$ cat src/rtl/fsm_pkg.sv
// Shared definitions for the serial-stream FSM blocks: polarity encodings and
// the run-length legality check used at elaboration time.
// Latency: n/a (package). Backpressure: n/a (package).
package fsm_pkg;

  // Polarity select: bit 0 enables runs of ones, bit 1 enables runs of zeros.
  typedef enum logic [1:0] {
    POL_NONE  = 2'b00,
    POL_ONES  = 2'b01,
    POL_ZEROS = 2'b10,
    POL_BOTH  = 2'b11
  } pol_e;

  localparam int RUN_LEN_MIN = 2;
  localparam int RUN_LEN_MAX = 255;

  // Below two there is no "run"; above 255 the counter width assumptions break.
  function automatic bit run_len_ok(input int n);
    return (n >= RUN_LEN_MIN) && (n <= RUN_LEN_MAX);
  endfunction

  // Mask for a completed run of bit b under polarity select pol.
  function automatic logic pol_pass(input logic [1:0] pol, input logic b);
    return b ? pol[0] : pol[1];
  endfunction

endpackage

$ cat src/rtl/mealy_run_detector_if.sv
// Bundle of the serial input, run-time controls and detector outputs.
// Latency: n/a (wiring only). Backpressure: none, the stream is qualified by en.
// master: stream source / control side; slave: the detector.
interface mealy_run_detector_if #(
  parameter int CNT_W = 8
);
  logic             x;
  logic             en;
  logic [1:0]       pol;
  logic             ovl;
  logic             clr_cnt;
  logic             y;
  logic             y_q;
  logic             y_bit;
  logic [CNT_W-1:0] det_cnt;

  modport master (
    output x, en, pol, ovl, clr_cnt,
    input  y, y_q, y_bit, det_cnt
  );

  modport slave (
    input  x, en, pol, ovl, clr_cnt,
    output y, y_q, y_bit, det_cnt
  );
endinterface

$ cat src/rtl/sat_counter.sv
// Saturating up-counter with synchronous clear (clear wins over increment).
// Latency: count reflects inc one clock later. Backpressure: none, holds at all-ones.
// Ports: clk, rst_n (async active-low), inc, clr, cnt[W-1:0].
module sat_counter #(
  parameter int W = 8
) (
  input  logic         clk,
  input  logic         rst_n,
  input  logic         inc,
  input  logic         clr,
  output logic [W-1:0] cnt
);

  always_ff @(posedge clk or negedge rst_n) begin
    if (!rst_n) begin
      cnt <= '0;
    end else if (clr) begin
      cnt <= '0;
    end else if (inc && (cnt != '1)) begin
      cnt <= cnt + W'(1);
    end
  end

endmodule

$ cat src/rtl/mealy_run_detector.sv
// Mealy detector flagging the bit that completes a run of RUN_LEN identical bits.
// Latency: y combinational (0 clk); y_q and det_cnt 1 clk after y.
// Backpressure: none; bits are consumed only when en=1, state frozen otherwise.
// Ports: clk, rst (async active-low), bus (slave): x, en, pol, ovl, clr_cnt in;
//        y, y_q, y_bit, det_cnt out.
module mealy_run_detector
  import fsm_pkg::*;
#(
  parameter int RUN_LEN = 3,
  parameter int CNT_W   = 8,
  parameter int RC_W    = $clog2(RUN_LEN)
) (
  input logic                  clk,
  input logic                  rst,
  mealy_run_detector_if.slave  bus
);

  if (!run_len_ok(RUN_LEN)) begin : g_bad_run_len
    $error("mealy_run_detector: RUN_LEN must be in 2..255");
  end
  if (RC_W != $clog2(RUN_LEN)) begin : g_bad_rc_w
    $error("mealy_run_detector: RC_W is derived from RUN_LEN");
  end

  localparam logic [RC_W-1:0] RC_MAX = RC_W'(RUN_LEN - 1);

  logic            lb, lb_nxt;   // last consumed bit
  logic [RC_W-1:0] rc, rc_nxt;   // length of current run; 0 = no history
  logic            y_q_r;
  logic            match;
  logic            y;

  // The current bit would be the RUN_LEN-th of a run.
  assign match = (rc != '0) && (bus.x == lb) && (rc == RC_MAX);
  // Polarity only masks the flag; the run tracker ignores it.
  assign y     = bus.en && match && pol_pass(bus.pol, bus.x);

  always_comb begin
    lb_nxt = lb;
    rc_nxt = rc;
    if (bus.en) begin
      if ((rc == '0) || (bus.x != lb)) begin
        lb_nxt = bus.x;
        rc_nxt = RC_W'(1);
      end else if (!match) begin
        rc_nxt = rc + RC_W'(1);
      end else if (!bus.ovl) begin
        // Non-overlapping: the completing bit is consumed by this run.
        rc_nxt = '0;
      end
      // match with ovl=1: rc stays at RC_MAX so each further equal bit detects.
    end
  end

  always_ff @(posedge clk or negedge rst) begin
    if (!rst) begin
      lb    <= 1'b0;
      rc    <= '0;
      y_q_r <= 1'b0;
    end else begin
      lb    <= lb_nxt;
      rc    <= rc_nxt;
      y_q_r <= y;
    end
  end

  sat_counter #(.W(CNT_W)) u_det_cnt (
    .clk   (clk),
    .rst_n (rst),
    .inc   (y),
    .clr   (bus.clr_cnt),
    .cnt   (bus.det_cnt)
  );

  assign bus.y     = y;
  assign bus.y_q   = y_q_r;
  assign bus.y_bit = bus.x;

endmodule

$ cat src/flat_wrapper.sv
// flat-port wrapper written by rule: the top's interface ports become plain ports
module mealy_run_detector_flat import fsm_pkg::*;
#(
  parameter int RUN_LEN = 3,
  parameter int CNT_W   = 8,
  parameter int RC_W    = $clog2(RUN_LEN)
)
  (clk, rst, bus_x, bus_en, bus_pol, bus_ovl, bus_clr_cnt, bus_y, bus_y_q, bus_y_bit, bus_det_cnt);
  mealy_run_detector_if #(.CNT_W(CNT_W)) bus_i ();
  input logic clk;
  input logic rst;
  input wire logic [$bits(bus_i.x)-1:0] bus_x;
  input wire logic [$bits(bus_i.en)-1:0] bus_en;
  input wire logic [$bits(bus_i.pol)-1:0] bus_pol;
  input wire logic [$bits(bus_i.ovl)-1:0] bus_ovl;
  input wire logic [$bits(bus_i.clr_cnt)-1:0] bus_clr_cnt;
  output wire logic [$bits(bus_i.y)-1:0] bus_y;
  output wire logic [$bits(bus_i.y_q)-1:0] bus_y_q;
  output wire logic [$bits(bus_i.y_bit)-1:0] bus_y_bit;
  output wire logic [$bits(bus_i.det_cnt)-1:0] bus_det_cnt;
  assign bus_i.x = bus_x;
  assign bus_i.en = bus_en;
  assign bus_i.pol = bus_pol;
  assign bus_i.ovl = bus_ovl;
  assign bus_i.clr_cnt = bus_clr_cnt;
  assign bus_y = bus_i.y;
  assign bus_y_q = bus_i.y_q;
  assign bus_y_bit = bus_i.y_bit;
  assign bus_det_cnt = bus_i.det_cnt;
  mealy_run_detector #(.RUN_LEN(RUN_LEN), .CNT_W(CNT_W), .RC_W(RC_W)) u_core (.clk(clk), .rst(rst), .bus(bus_i));
endmodule
$ cat config.mk
export PLATFORM = asap7
export DESIGN_NAME = mealy_run_detector_flat
export DESIGN_NICKNAME = d
export VERILOG_FILES = /design/src/rtl/fsm_pkg.sv /design/src/rtl/mealy_run_detector_if.sv /design/src/rtl/sat_counter.sv /design/src/rtl/mealy_run_detector.sv /design/src/flat_wrapper.sv
export SDC_FILE = /design/constraint.sdc
export NUM_CORES = 1
export LEC_CHECK = 0
export ABC_AREA = 0
export BUFFER_PORTS_ARGS = -buffer_cell BUFx2_ASAP7_75t_R
export CAP_MARGIN = 40
export CORE_MARGIN = 2
export CORE_UTILIZATION = 55
export CORNER = BC
export CTS_BUF_LIST = BUFx8_ASAP7_75t_R
export CTS_CLUSTER_SIZE = 40
export DETAILED_ROUTE_END_ITERATION = 8
export PLACE_DENSITY = 0.81
export SETUP_SLACK_MARGIN = 50.0
export SYNTH_ARGS = -nofsm -noshare
export SYNTH_HDL_FRONTEND = slang
export SYNTH_SLANG_ARGS = --single-unit
$ cat constraint.sdc
# times in ps, capacitances in fF
create_clock -name clk -period 240 [get_ports clk]
set_clock_uncertainty 10 [all_clocks]
set_input_delay 12 -clock clk [delete_from_list [all_inputs] [get_ports clk]]
set_output_delay 12 -clock clk [all_outputs]
set_load 3 [all_outputs]
==> results.py, run 1 <==
metrics = {
    "cts": {
        "cts_num_sinks": 12,
        "htree_levels": 1,
        "cts_tree": "done",
        "insertion_delay_ps": 32,
        "cts_buffer_depth": 2,
        "clk_pin_slew_ps": 9,
        "cts-root-buf": "BUFx8",
        "numCtsBuffers": 3,
    },
    "synthesis": {
        "netlist_area_um2": 11.5,
        "seq_area_frac_synth": 0.394,
        "yosysUniqueCellTypes": 29,
        "synthFlopType": "DFFASRHQNx1",
        "synth_cells": 82,
        "yosysTopAreaCell": "DFFASRHQNx1",
        "yosys-top-cells-area": "DFFASRHQNx1, INVx1, AO31x2, OR4x2, NOR2x1",
        "synth-seq-cells": 12,
        "synth_warnings": 1,
        "avgSynthCellArea_um2": 0.141,
        "yosysMostFrequentCell": "INVx1",
        "async_flop_share": 1.00,
        "yosysTopAreaCellShare": 0.394,
        "synth_common_cells": "INVx1, DFFASRHQNx1, NOR2x1",
    },
    "floorplan": {
        "io_pins": 19,
        "dieWidth_um": 8.58,
        "initial_utilization": 0.596,
        "die_h_um": 8.58,
        "die_area_um2": 73.6,
        "rows": 16,
        "coreArea_um2": 19.4,
    },
    "setup_path": {
        "crit_type": "flip-flop to output pin",
        "cp_data_required_time_ps": 218,
        "crit-reg2reg-launch": "u_core.u_det_cnt.cnt[1]",
        "cp_slowest_stage_delay_ps": 43,
        "r2r_slack_ps": 52,
        "critPathMaxFanout": 4,
        "slowest_stage": "DFFASRHQNx1",
        "cp-start-kind": "flip-flop",
        "path_cells": "XOR2x2 > AND4x2 > AND2x4 > BUFx2",
        "cp-end-kind": "output pin",
        "r2r_end": "u_core.u_det_cnt.cnt[7]",
        "r2r_cells": 4,
        "arrival_ps": 167,
    },
    "hold_path": {
        "min_path_type": "input port to flip-flop",
        "min_to": "u_core.rc[0]",
        "hold_depth": 3,
        "hp-start": "bus_en",
    },
    "placement": {
        "place_ws_ps": 51.7,
        "routabilityCongestion": 0.515,
        "portBuffers": 18,
        "dpl.hpwl_um": 195,
    },
    "timing": {
        "whs_ps": 3.55,
        "slew_headroom": 0.861,
        "finalSetupTns_ps": 0,
        "slew_violations": 0,
        "worstMarginPinSlew_ps": 44.3,
        "rsz0062_at_grt": "yes",
        "fmaxAchievable_mhz": 5300,
        "fin_crit_ps": 189,
        "setup_ws_ps": 51.5,
        "setup_viol": 0,
        "hold_violations": 0,
        "fin_crit_sh": 0.785,
    },
    "drt": {
        "wl_per_cell_um": 1.59,
        "drt_first_pass_iters": 3,
        "ant_nets": 0,
        "vias_per_cell": 6.18,
        "drt_iter0_markers": 22,
        "drcViolationCount": 0,
        "vias": 958,
        "wl_um": 247,
    },
    "cells_and_area": {
        "syn_to_final_growth_pct": 35.3,
        "final_nets": 132,
        "drive_gt1_frac": 0.447,
        "n_antenna_cell": 0,
        "fillerInstances": 90,
        "fin_util": 0.806,
    },
    "power_and_ir_drop": {
        "finalPower_mw": 0.196,
        "peakVddDrop_uv": 6010,
        "powerDensity_mw_per_mm2": 12600,
        "p_leak_nw": 7.72,
    },
    "flow_run": {
        "max_cap_violations": 0,
    },
    "status": {
        "status": "finished, final reports clean",
    },
    "global_route": {
        "grt_pass1_wl_um": 393,
        "grt.overflow.total": 0,
        "grt_pass1_vias": 882,
        "track_usage": 0.0409,
        "grt_start_max_net_pins": 13,
    },
}
[cells by family (layout without fill, tap and decap cells)]
| family | count (synthesis) | count (layout) | share of synthesized area |
|---|---|---|---|
| AOI/OAI and AO/OA | 20 | 20 | 0.233 |
| xor gates and xnor gates | 2 | 2 | 0.0291 |
| buffers and inverters | 16 | 46 | 0.0657 |
| DFF | 12 | 12 | 0.394 |
| other | 1 | 12 | 0.00379 |
| and+or+nand+nor | 31 | 31 | 0.274 |
[metal layers]
layer | GRT usage | wire length (µm) | vias to the layer above
M7 | 0 | 0 | -
M6 | 0 | 0 | 0
M5 | 0.0197 | 12 | 0
M4 | 0.0146 | 29 | 16
M3 | 0.0797 | 120 | 78
M2 | 0.0851 | 84 | 501
M1 | - | - | 363
[worst max-delay path, delay by kind of cell, from the launching register on]
family | cells | cell delay [ps]
xor gates and xnor gates | 1 | 28
and+or+nand+nor | 2 | 45
DFF | 1 | 43
buffers and inverters | 1 | 17
[cell usage in the layout (no fill, tap or decap), types with 2 or more instances in the layout]
| master | count |
|---|---|
| BUFx2 | 25 |
| INVx1 | 14 |
| DFFASRHQNx1 | 12 |
| TIEHIx1 | 12 |
| OR4x2 | 5 |
| NOR2x1 | 5 |
| OA21x2 | 4 |
| AND3x1 | 4 |
| BUFx8 | 4 |
| AO21x1 | 3 |
| AND5x1 | 3 |
| AO21x2 | 3 |
| OR3x1 | 3 |
| BUFx3 | 3 |
| AND2x2 | 2 |
| AOI21x1 | 2 |
| OR2x2 | 2 |
| OR4x1 | 2 |
| AOI211x1 | 2 |
| AO31x2 | 2 |
[layout make-up]
cell class | instances | area (µm²) | area share
Multi-Input combinational cell | 53 | 6.20 | 0.397
Sequential cell | 12 | 4.55 | 0.292
Timing Repair Buffer | 28 | 2.08 | 0.134
Tap cell | 32 | 0.933 | 0.0598
Clock buffer | 4 | 0.700 | 0.0449
Inverter | 14 | 0.612 | 0.0393
Tie cell | 12 | 0.525 | 0.0336
[sequential cells by signal, indices dropped and copies added (netlist names)]
| name | count |
|---|---|
| u_core.bus.y_q | 1 |
| u_core.lb | 1 |
| u_core.rc | 2 |
| u_core.u_det_cnt.cnt | 8 |
[stage by stage]
step                instance area [µm²]  instances
floorplan                          12.0         93
global placement                   14.1        141
detailed placement                 14.1        141
CTS                                15.5        154
global route                       15.6        155
finish                             15.6        155
[worst max-delay path by stage]
| stage | startpoint | to | slack, ps |
|---|---|---|---|
| 6_report | u_core.lb | bus_y | 51 |
| 3_5_place_dp | u_core.u_det_cnt.cnt[1] | u_core.u_det_cnt.cnt[7] | 52 |
| 4_1_cts | u_core.u_det_cnt.cnt[1] | u_core.u_det_cnt.cnt[7] | 50 |
| 5_1_grt | u_core.lb | u_core.u_det_cnt.cnt[7] | 48 |
| 2_1_floorplan | u_core.u_det_cnt.cnt[1] | u_core.u_det_cnt.cnt[7] | 60 |
| 3_3_place_gp | u_core.u_det_cnt.cnt[1] | u_core.u_det_cnt.cnt[7] | 53 |
[power by group]
part | leakage, nW | total, mW | internal, mW | switching, mW
Combinational | 5.87 | 0.0378 | 0.0179 | 0.0199
Sequential | 1.24 | 0.0560 | 0.0518 | 0.00421
Clock | 0.609 | 0.103 | 0.0750 | 0.0275
[what timing repair did]
action,in CTS,in global routing
setup buffers,2,1
hold endpoints to repair,20,0
pin swaps,0,3
gates cloned,0,0
setup endpoints to repair,1,3
resized for setup,0,1
hold buffers,7,0
No activity file was read; power rests on OpenSTA's default activity.
==> run 2, diff against run 1 <==
==> constraint.sdc (replaced) <==
# times in ps, capacitances in fF
create_clock -name clk -period 180 [get_ports clk]
set_clock_uncertainty 10 [all_clocks]
set_input_delay 9 -clock clk [delete_from_list [all_inputs] [get_ports clk]]
set_output_delay 9 -clock clk [all_outputs]
set_load 3 [all_outputs]
==> run 2 against run 1 <==
Global-route usage rose by 1.8 points. Die area did not move. The flow now finishes with violations (negative setup slack). Via count rose by 28%. Highest routed layer unchanged. Final area rose by 18%. Worst hold slack got worse by 1.5 ps. Utilization rose by 14 points. Critical endpoint is now u_core.u_det_cnt.cnt[5].
==> results.py, run 2 (synthesized netlist as in run 1, its figures left out) <==
metrics = {
    "status": {
        "status": "finished with violations",
        "violations": "negative setup slack",
    },
    "drt": {
        "drcViolationCount": 0,
        "ant_nets": 0,
        "vias": 1231,
        "wl_per_cell_um": 2.35,
        "drt_iter0_markers": 36,
        "wl_um": 407,
        "vias_per_cell": 7.12,
        "drt_first_pass_iters": 4,
    },
    "floorplan": {
        "initial_utilization": 0.596,
        "dieWidth_um": 8.58,
        "die_area_um2": 73.6,
        "die_h_um": 8.58,
        "rows": 16,
        "io_pins": 19,
        "coreArea_um2": 19.4,
    },
    "setup_path": {
        "cp_data_required_time_ps": 199,
        "arrival_ps": 210,
        "path_delay_family": "simple AND/OR/NAND/NOR gates",
        "path_cells": "BUFx3 > XNOR2x1 > OR4x2 > OR5x1 > AO21x2",
        "slowest_stage": "DFFASRHQNx1",
        "crit_type": "flip-flop to flip-flop",
        "cp_slowest_stage_delay_ps": 45,
        "cp-end-kind": "flip-flop",
        "crit_buf_inv": 1,
        "cp-start-kind": "flip-flop",
        "critPathMaxFanout": 8,
    },
    "timing": {
        "worstMarginPinSlew_ps": 49.5,
        "slew_headroom": 0.845,
        "rsz0062_at_grt": "yes",
        "setup_ws_ps": -11.0,
        "fmaxAchievable_mhz": 5240,
        "setup_viol": 7,
        "fin_crit_ps": 191,
        "slew_violations": 0,
        "fin_crit_sh": 1.06,
        "hold_violations": 0,
        "whs_ps": 2.01,
    },
    "cells_and_area": {
        "finish.instance_area_um2": 18.4,
        "top_regs": "u_core.u_det_cnt.cnt (8), u_core.rc (2)",
        "final_cell_mix": "BUFx2, BUFx3, BUFx6f, DFFASRHQNx1, TIEHIx1",
        "largest-register": "u_core.u_det_cnt.cnt",
        "n_antenna_cell": 0,
        "fin_util": 0.949,
        "drive_gt1_frac": 0.582,
        "final_nets": 150,
        "syn_to_final_growth_pct": 59.3,
        "largest_reg_flops": 8,
        "final_cells": 173,
    },
    "placement": {
        "place_area_um2": 15.0,
        "dp.cells": 151,
        "portBuffers": 18,
        "routabilityCongestion": 0.507,
        "dpl.hpwl_um": 205,
    },
    "power_and_ir_drop": {
        "p_leak_nw": 12.1,
        "powerDensity_mw_per_mm2": 15100,
        "finalPower_mw": 0.277,
        "peakVddDrop_uv": 7060,
    },
    "cts": {
        "cts_tree": "done",
        "insertion_delay_ps": 33,
        "numCtsBuffers": 3,
        "cts_buffer_depth": 2,
        "clk_pin_slew_ps": 9,
        "htree_levels": 1,
        "cts-root-buf": "BUFx8",
        "cts_num_sinks": 12,
    },
    "hold_path": {
        "min_path_type": "input port to flip-flop",
    },
    "flow_run": {
        "max_cap_violations": 0,
    },
    "global_route": {
        "grt_pass1_wl_um": 567,
        "grt_start_max_net_pins": 13,
        "grt_pass1_vias": 1085,
        "track_usage": 0.0593,
        "grt.overflow.total": 0,
    },
}
==> run 2: changes by cell type in the layout (fill, tap and decap cells not counted), moves of 3 or more <==
cell,delta
BUFx3,+14
BUFx6f,+12
BUFx2,-8
INVx1,-8
INVx3,+4
INVx2,+3
==> run 2: through the flow <==
step,worst slack (ps),TNS (ps)
2_1_floorplan,0.416,0
4_1_cts,-4.48,-14.6
3_5_place_dp,-1.89,-5.18
3_3_place_gp,-0.172,-0.283
6_report,-11.0,-40.0
5_1_grt,-13.0,-66.2
==> run 2: worst register-to-register path, stage delays in order (launching register included) <==
cell and delay [ps]:
DFFASRHQNx1 45, BUFx3 19, XNOR2x1 17, OR4x2 40, OR5x1 37, AO21x2 20
==> run 2: final timing paths <==
path                                    startpoint                 endpoint  slack [ps]  cells after the start
setup reg to reg                         u_core.lb  u_core.u_det_cnt.cnt[5]         -11                      5
setup / recovery                         u_core.lb  u_core.u_det_cnt.cnt[5]         -11                      5
min in group asynchronous                      rst  u_core.u_det_cnt.cnt[0]           3                      4
max in group asynchronous                      rst  u_core.u_det_cnt.cnt[5]         147                      4
hold / removal                              bus_en             u_core.rc[0]           2                      3
hold reg to reg            u_core.u_det_cnt.cnt[7]  u_core.u_det_cnt.cnt[7]          43                      2
==> run 2: layout make-up <==
class | instances | area [µm²]
multi-input cells | 53 | 6.37
flip-flops and latches | 12 | 4.55
repair buffers | 46 | 4.48
fillers | 44 | 0.991
well taps | 32 | 0.933
inverters | 14 | 0.816
clock buffers | 4 | 0.700
tie cells | 12 | 0.525
==> run 2: per-layer routing <==
layer / routed length (µm) / up-vias / global-route usage
M5: 21 / 0 / 0.0224
M4: 60 / 29 / 0.0167
M6: 0 / 0 / 0
M7: 0 / - / 0
M3: 202 / 172 / 0.124
M2: 122 / 632 / 0.123
M1: - / 398 / -
==> run 2: power by group <==
| group | leakage [nW] | internal [mW] | total [mW] | switching [mW] |
|---|---|---|---|---|
| Combinational | 10.2 | 0.0306 | 0.0651 | 0.0345 |
| Sequential | 1.24 | 0.0690 | 0.0725 | 0.00351 |
| Clock | 0.609 | 0.100 | 0.139 | 0.0389 |
| Total | 12.1 | 0.200 | 0.277 | 0.0769 |
==> run 2: timing repair <==
action | CTS | global route
hold buffers | 8 | 0
setup buffers | 8 | 2
hold endpoints to repair | 19 | 0
resized for setup | 34 | 5
pin swaps | 6 | 5
setup endpoints to repair | 19 | 20
==> run 3, diff against run 2 <==
--- a/config.mk
+++ b/config.mk
@@ -5,16 +5,17 @@
 export SDC_FILE = /design/constraint.sdc
 export NUM_CORES = 1
 export LEC_CHECK = 0
-export ABC_AREA = 0
+export ABC_AREA = 1
 export BUFFER_PORTS_ARGS = -buffer_cell BUFx2_ASAP7_75t_R
 export CAP_MARGIN = 40
+export CORE_ASPECT_RATIO = 0.75
 export CORE_MARGIN = 2
 export CORE_UTILIZATION = 55
 export CORNER = BC
 export CTS_BUF_LIST = BUFx8_ASAP7_75t_R
 export CTS_CLUSTER_SIZE = 40
 export DETAILED_ROUTE_END_ITERATION = 8
-export PLACE_DENSITY = 0.81
+export PLACE_DENSITY = 0.8
 export SETUP_SLACK_MARGIN = 50.0
 export SYNTH_ARGS = -nofsm -noshare
 export SYNTH_HDL_FRONTEND = slang
==> run 3 against run 2 <==
The run now ends clean. Non-clock buffer count rose by 9. Critical path depth rose by 2. Sequential power increased by 5.1%.
==> results.py, run 3 <==
metrics = {
    "timing": {
        "worstMarginPinSlew_ps": 46.4,
        "setup_viol": 0,
        "finalSetupTns_ps": 0,
        "slew_violations": 0,
        "whs_ps": 2.06,
        "rsz0062_at_grt": "yes",
        "fmaxAchievable_mhz": 5760,
        "slew_headroom": 0.855,
        "fin_crit_ps": 173,
        "hold_violations": 0,
        "fin_crit_sh": 0.964,
    },
    "setup_path": {
        "cp_data_required_time_ps": 189,
        "critPathMaxFanout": 4,
        "crit_buf_inv": 1,
        "slowest_stage": "DFFASRHQNx1",
        "arrival_ps": 183,
        "path_cells": "NOR2x2 > NAND2x2 > BUFx3 > XOR2x2 > NOR2x1 > NAND2x1 > NAND2x1",
        "cpMostUsedCell": "NAND2x1",
        "cp-start-kind": "flip-flop",
        "crit_type": "flip-flop to flip-flop",
        "cp-end-kind": "flip-flop",
        "path_delay_family": "simple AND/OR/NAND/NOR gates",
        "cp_slowest_stage_delay_ps": 50,
    },
    "power_and_ir_drop": {
        "powerDensity_mw_per_mm2": 15300,
        "peakVddDrop_uv": 11800,
        "p_leak_nw": 12.9,
    },
    "cts": {
        "cts_buffer_depth": 2,
        "cts_tree": "done",
        "cts-root-buf": "BUFx8",
        "clk_pin_slew_ps": 9,
        "cts_num_sinks": 12,
        "insertion_delay_ps": 33,
        "numCtsBuffers": 3,
        "htree_levels": 1,
    },
    "cells_and_area": {
        "syn_to_final_growth_pct": 55.4,
        "largest_reg_flops": 8,
        "layout_commonest_cell": "BUFx3",
        "largest-register": "u_core.u_det_cnt.cnt",
        "n_antenna_cell": 0,
        "final_cells": 195,
        "final_nets": 176,
        "top_regs": "u_core.u_det_cnt.cnt (8), u_core.rc (2)",
        "final_cell_mix": "BUFx3, NAND2x1, BUFx2, DFFASRHQNx1, TIEHIx1",
        "drive_gt1_frac": 0.533,
    },
    "floorplan": {
        "die_area_um2": 78.6,
        "rows": 14,
        "coreArea_um2": 20.8,
        "dieWidth_um": 9.59,
        "die_h_um": 8.19,
        "io_pins": 19,
        "initial_utilization": 0.620,
    },
    "synthesis": {
        "synth_common_cells": "NAND2x1, NOR2x1, DFFASRHQNx1, OAI21x1",
        "synthFlopType": "DFFASRHQNx1",
        "synth-seq-cells": 12,
        "yosysUniqueCellTypes": 18,
        "synth_cells": 99,
        "yosysTopAreaCell": "DFFASRHQNx1",
        "yosys-top-cells-area": "DFFASRHQNx1, NAND2x1, NOR2x1, OAI21x1, XOR2x2",
        "yosysTopAreaCellShare": 0.353,
        "seq_area_frac_synth": 0.353,
        "synth_warnings": 1,
        "netlist_area_um2": 12.9,
        "async_flop_share": 1.00,
        "avgSynthCellArea_um2": 0.130,
        "yosysMostFrequentCell": "NAND2x1",
    },
    "drt": {
        "drt_iter0_markers": 12,
        "drt_first_pass_iters": 2,
        "wl_per_cell_um": 2.09,
        "ant_nets": 0,
        "vias": 1229,
        "m4WireLength_um": 49,
        "top_layer": "M5",
        "wl_um": 407,
        "wl_m2_um": 134,
        "vias_per_cell": 6.30,
        "dr_wl_m3_um": 213,
        "drcViolationCount": 0,
    },
    "hold_path": {
        "min_path_type": "input port to flip-flop",
    },
    "placement": {
        "routabilityCongestion": 0.503,
        "dpl.hpwl_um": 205,
        "portBuffers": 18,
        "dp.cells": 158,
    },
    "global_route": {
        "grt_pass1_wl_um": 619,
        "grt_start_max_net_pins": 13,
        "grt_pass1_vias": 1117,
        "grt.overflow.total": 0,
        "track_usage": 0.0647,
    },
    "status": {
        "status": "finished, final reports clean",
    },
    "flow_run": {
        "max_cap_violations": 0,
    },
}
-- run 3: cells by family (layout without fill, tap and decap cells) --
kind of cell / after synthesis / count (layout) / synth area share
DFF: 12 / 12 / 0.353
AOI/OAI and AO/OA: 19 / 19 / 0.163
and+or+nand+nor: 44 / 44 / 0.341
xor gates and xnor gates: 5 / 5 / 0.0621
buffers and inverters: 18 / 75 / 0.0780
other: 1 / 12 / 0.00339
-- run 3: path summary, 6_finish.rpt --
kind | cells past startpoint | slack (ps) | to | start
max | 7 | 7 | u_core.u_det_cnt.cnt[4] | u_core.u_det_cnt.cnt[0]
min | 3 | 2 | u_core.lb | bus_x
max reg2reg | 7 | 7 | u_core.u_det_cnt.cnt[4] | u_core.u_det_cnt.cnt[0]
min reg2reg | 2 | 43 | u_core.u_det_cnt.cnt[7] | u_core.u_det_cnt.cnt[7]
max in group asynchronous | 4 | 144 | u_core.u_det_cnt.cnt[7] | rst
min in group asynchronous | 4 | 6 | u_core.u_det_cnt.cnt[4] | rst
-- run 3: worst min-delay path, cell delays in order --
cell and delay, ps:
BUFx2 17, AO21x1 17, BUFx2 12
-- run 3: per-layer routing --
layer / vias up / global-route usage
M1: 422 / -
M2: 683 / 0.133
M3: 106 / 0.139
M4: 18 / 0.0267
M5: 0 / 0.0126
M6: 0 / 0
M7: - / 0
-- run 3: cell type report --
class | instances | area, µm²
Inverter | 16 | 0.962
Tie cell | 12 | 0.525
Sequential cell | 12 | 4.55
Tap cell | 28 | 0.816
Fill cell | 37 | 0.773
Clock buffer | 4 | 0.700
Timing Repair Buffer | 55 | 4.96
Multi-Input combinational cell | 68 | 7.54
-- run 3: power by group --
group | total (mW) | leakage (nW) | switching, mW | internal [mW]
Combinational | 0.0918 | 11.1 | 0.0473 | 0.0445
Clock | 0.140 | 0.609 | 0.0396 | 0.100
Sequential | 0.0762 | 1.25 | 0.00601 | 0.0702
-- run 3: repair_timing --
action                                 CTS  global route
endpoints found under the hold margin   20             0
setup buffers                           19             5
hold buffers                             9             0
setup endpoints to repair               18            19
pin swaps                                9            10
resized for setup                       20             4
-- run 3: metrics by stage --
stage                     total power, mW  setup slack (ps)   util  cell area (µm²)
final                               0.308              6.51  0.963             20.0
after CTS                           0.294              11.6  0.931             19.4
after global routing                0.315              3.34  0.963             20.0
after floorplan                     0.119              11.8      -             13.4
after detailed placement            0.138              5.03  0.758             15.8
after global placement              0.137              6.30  0.758             15.8
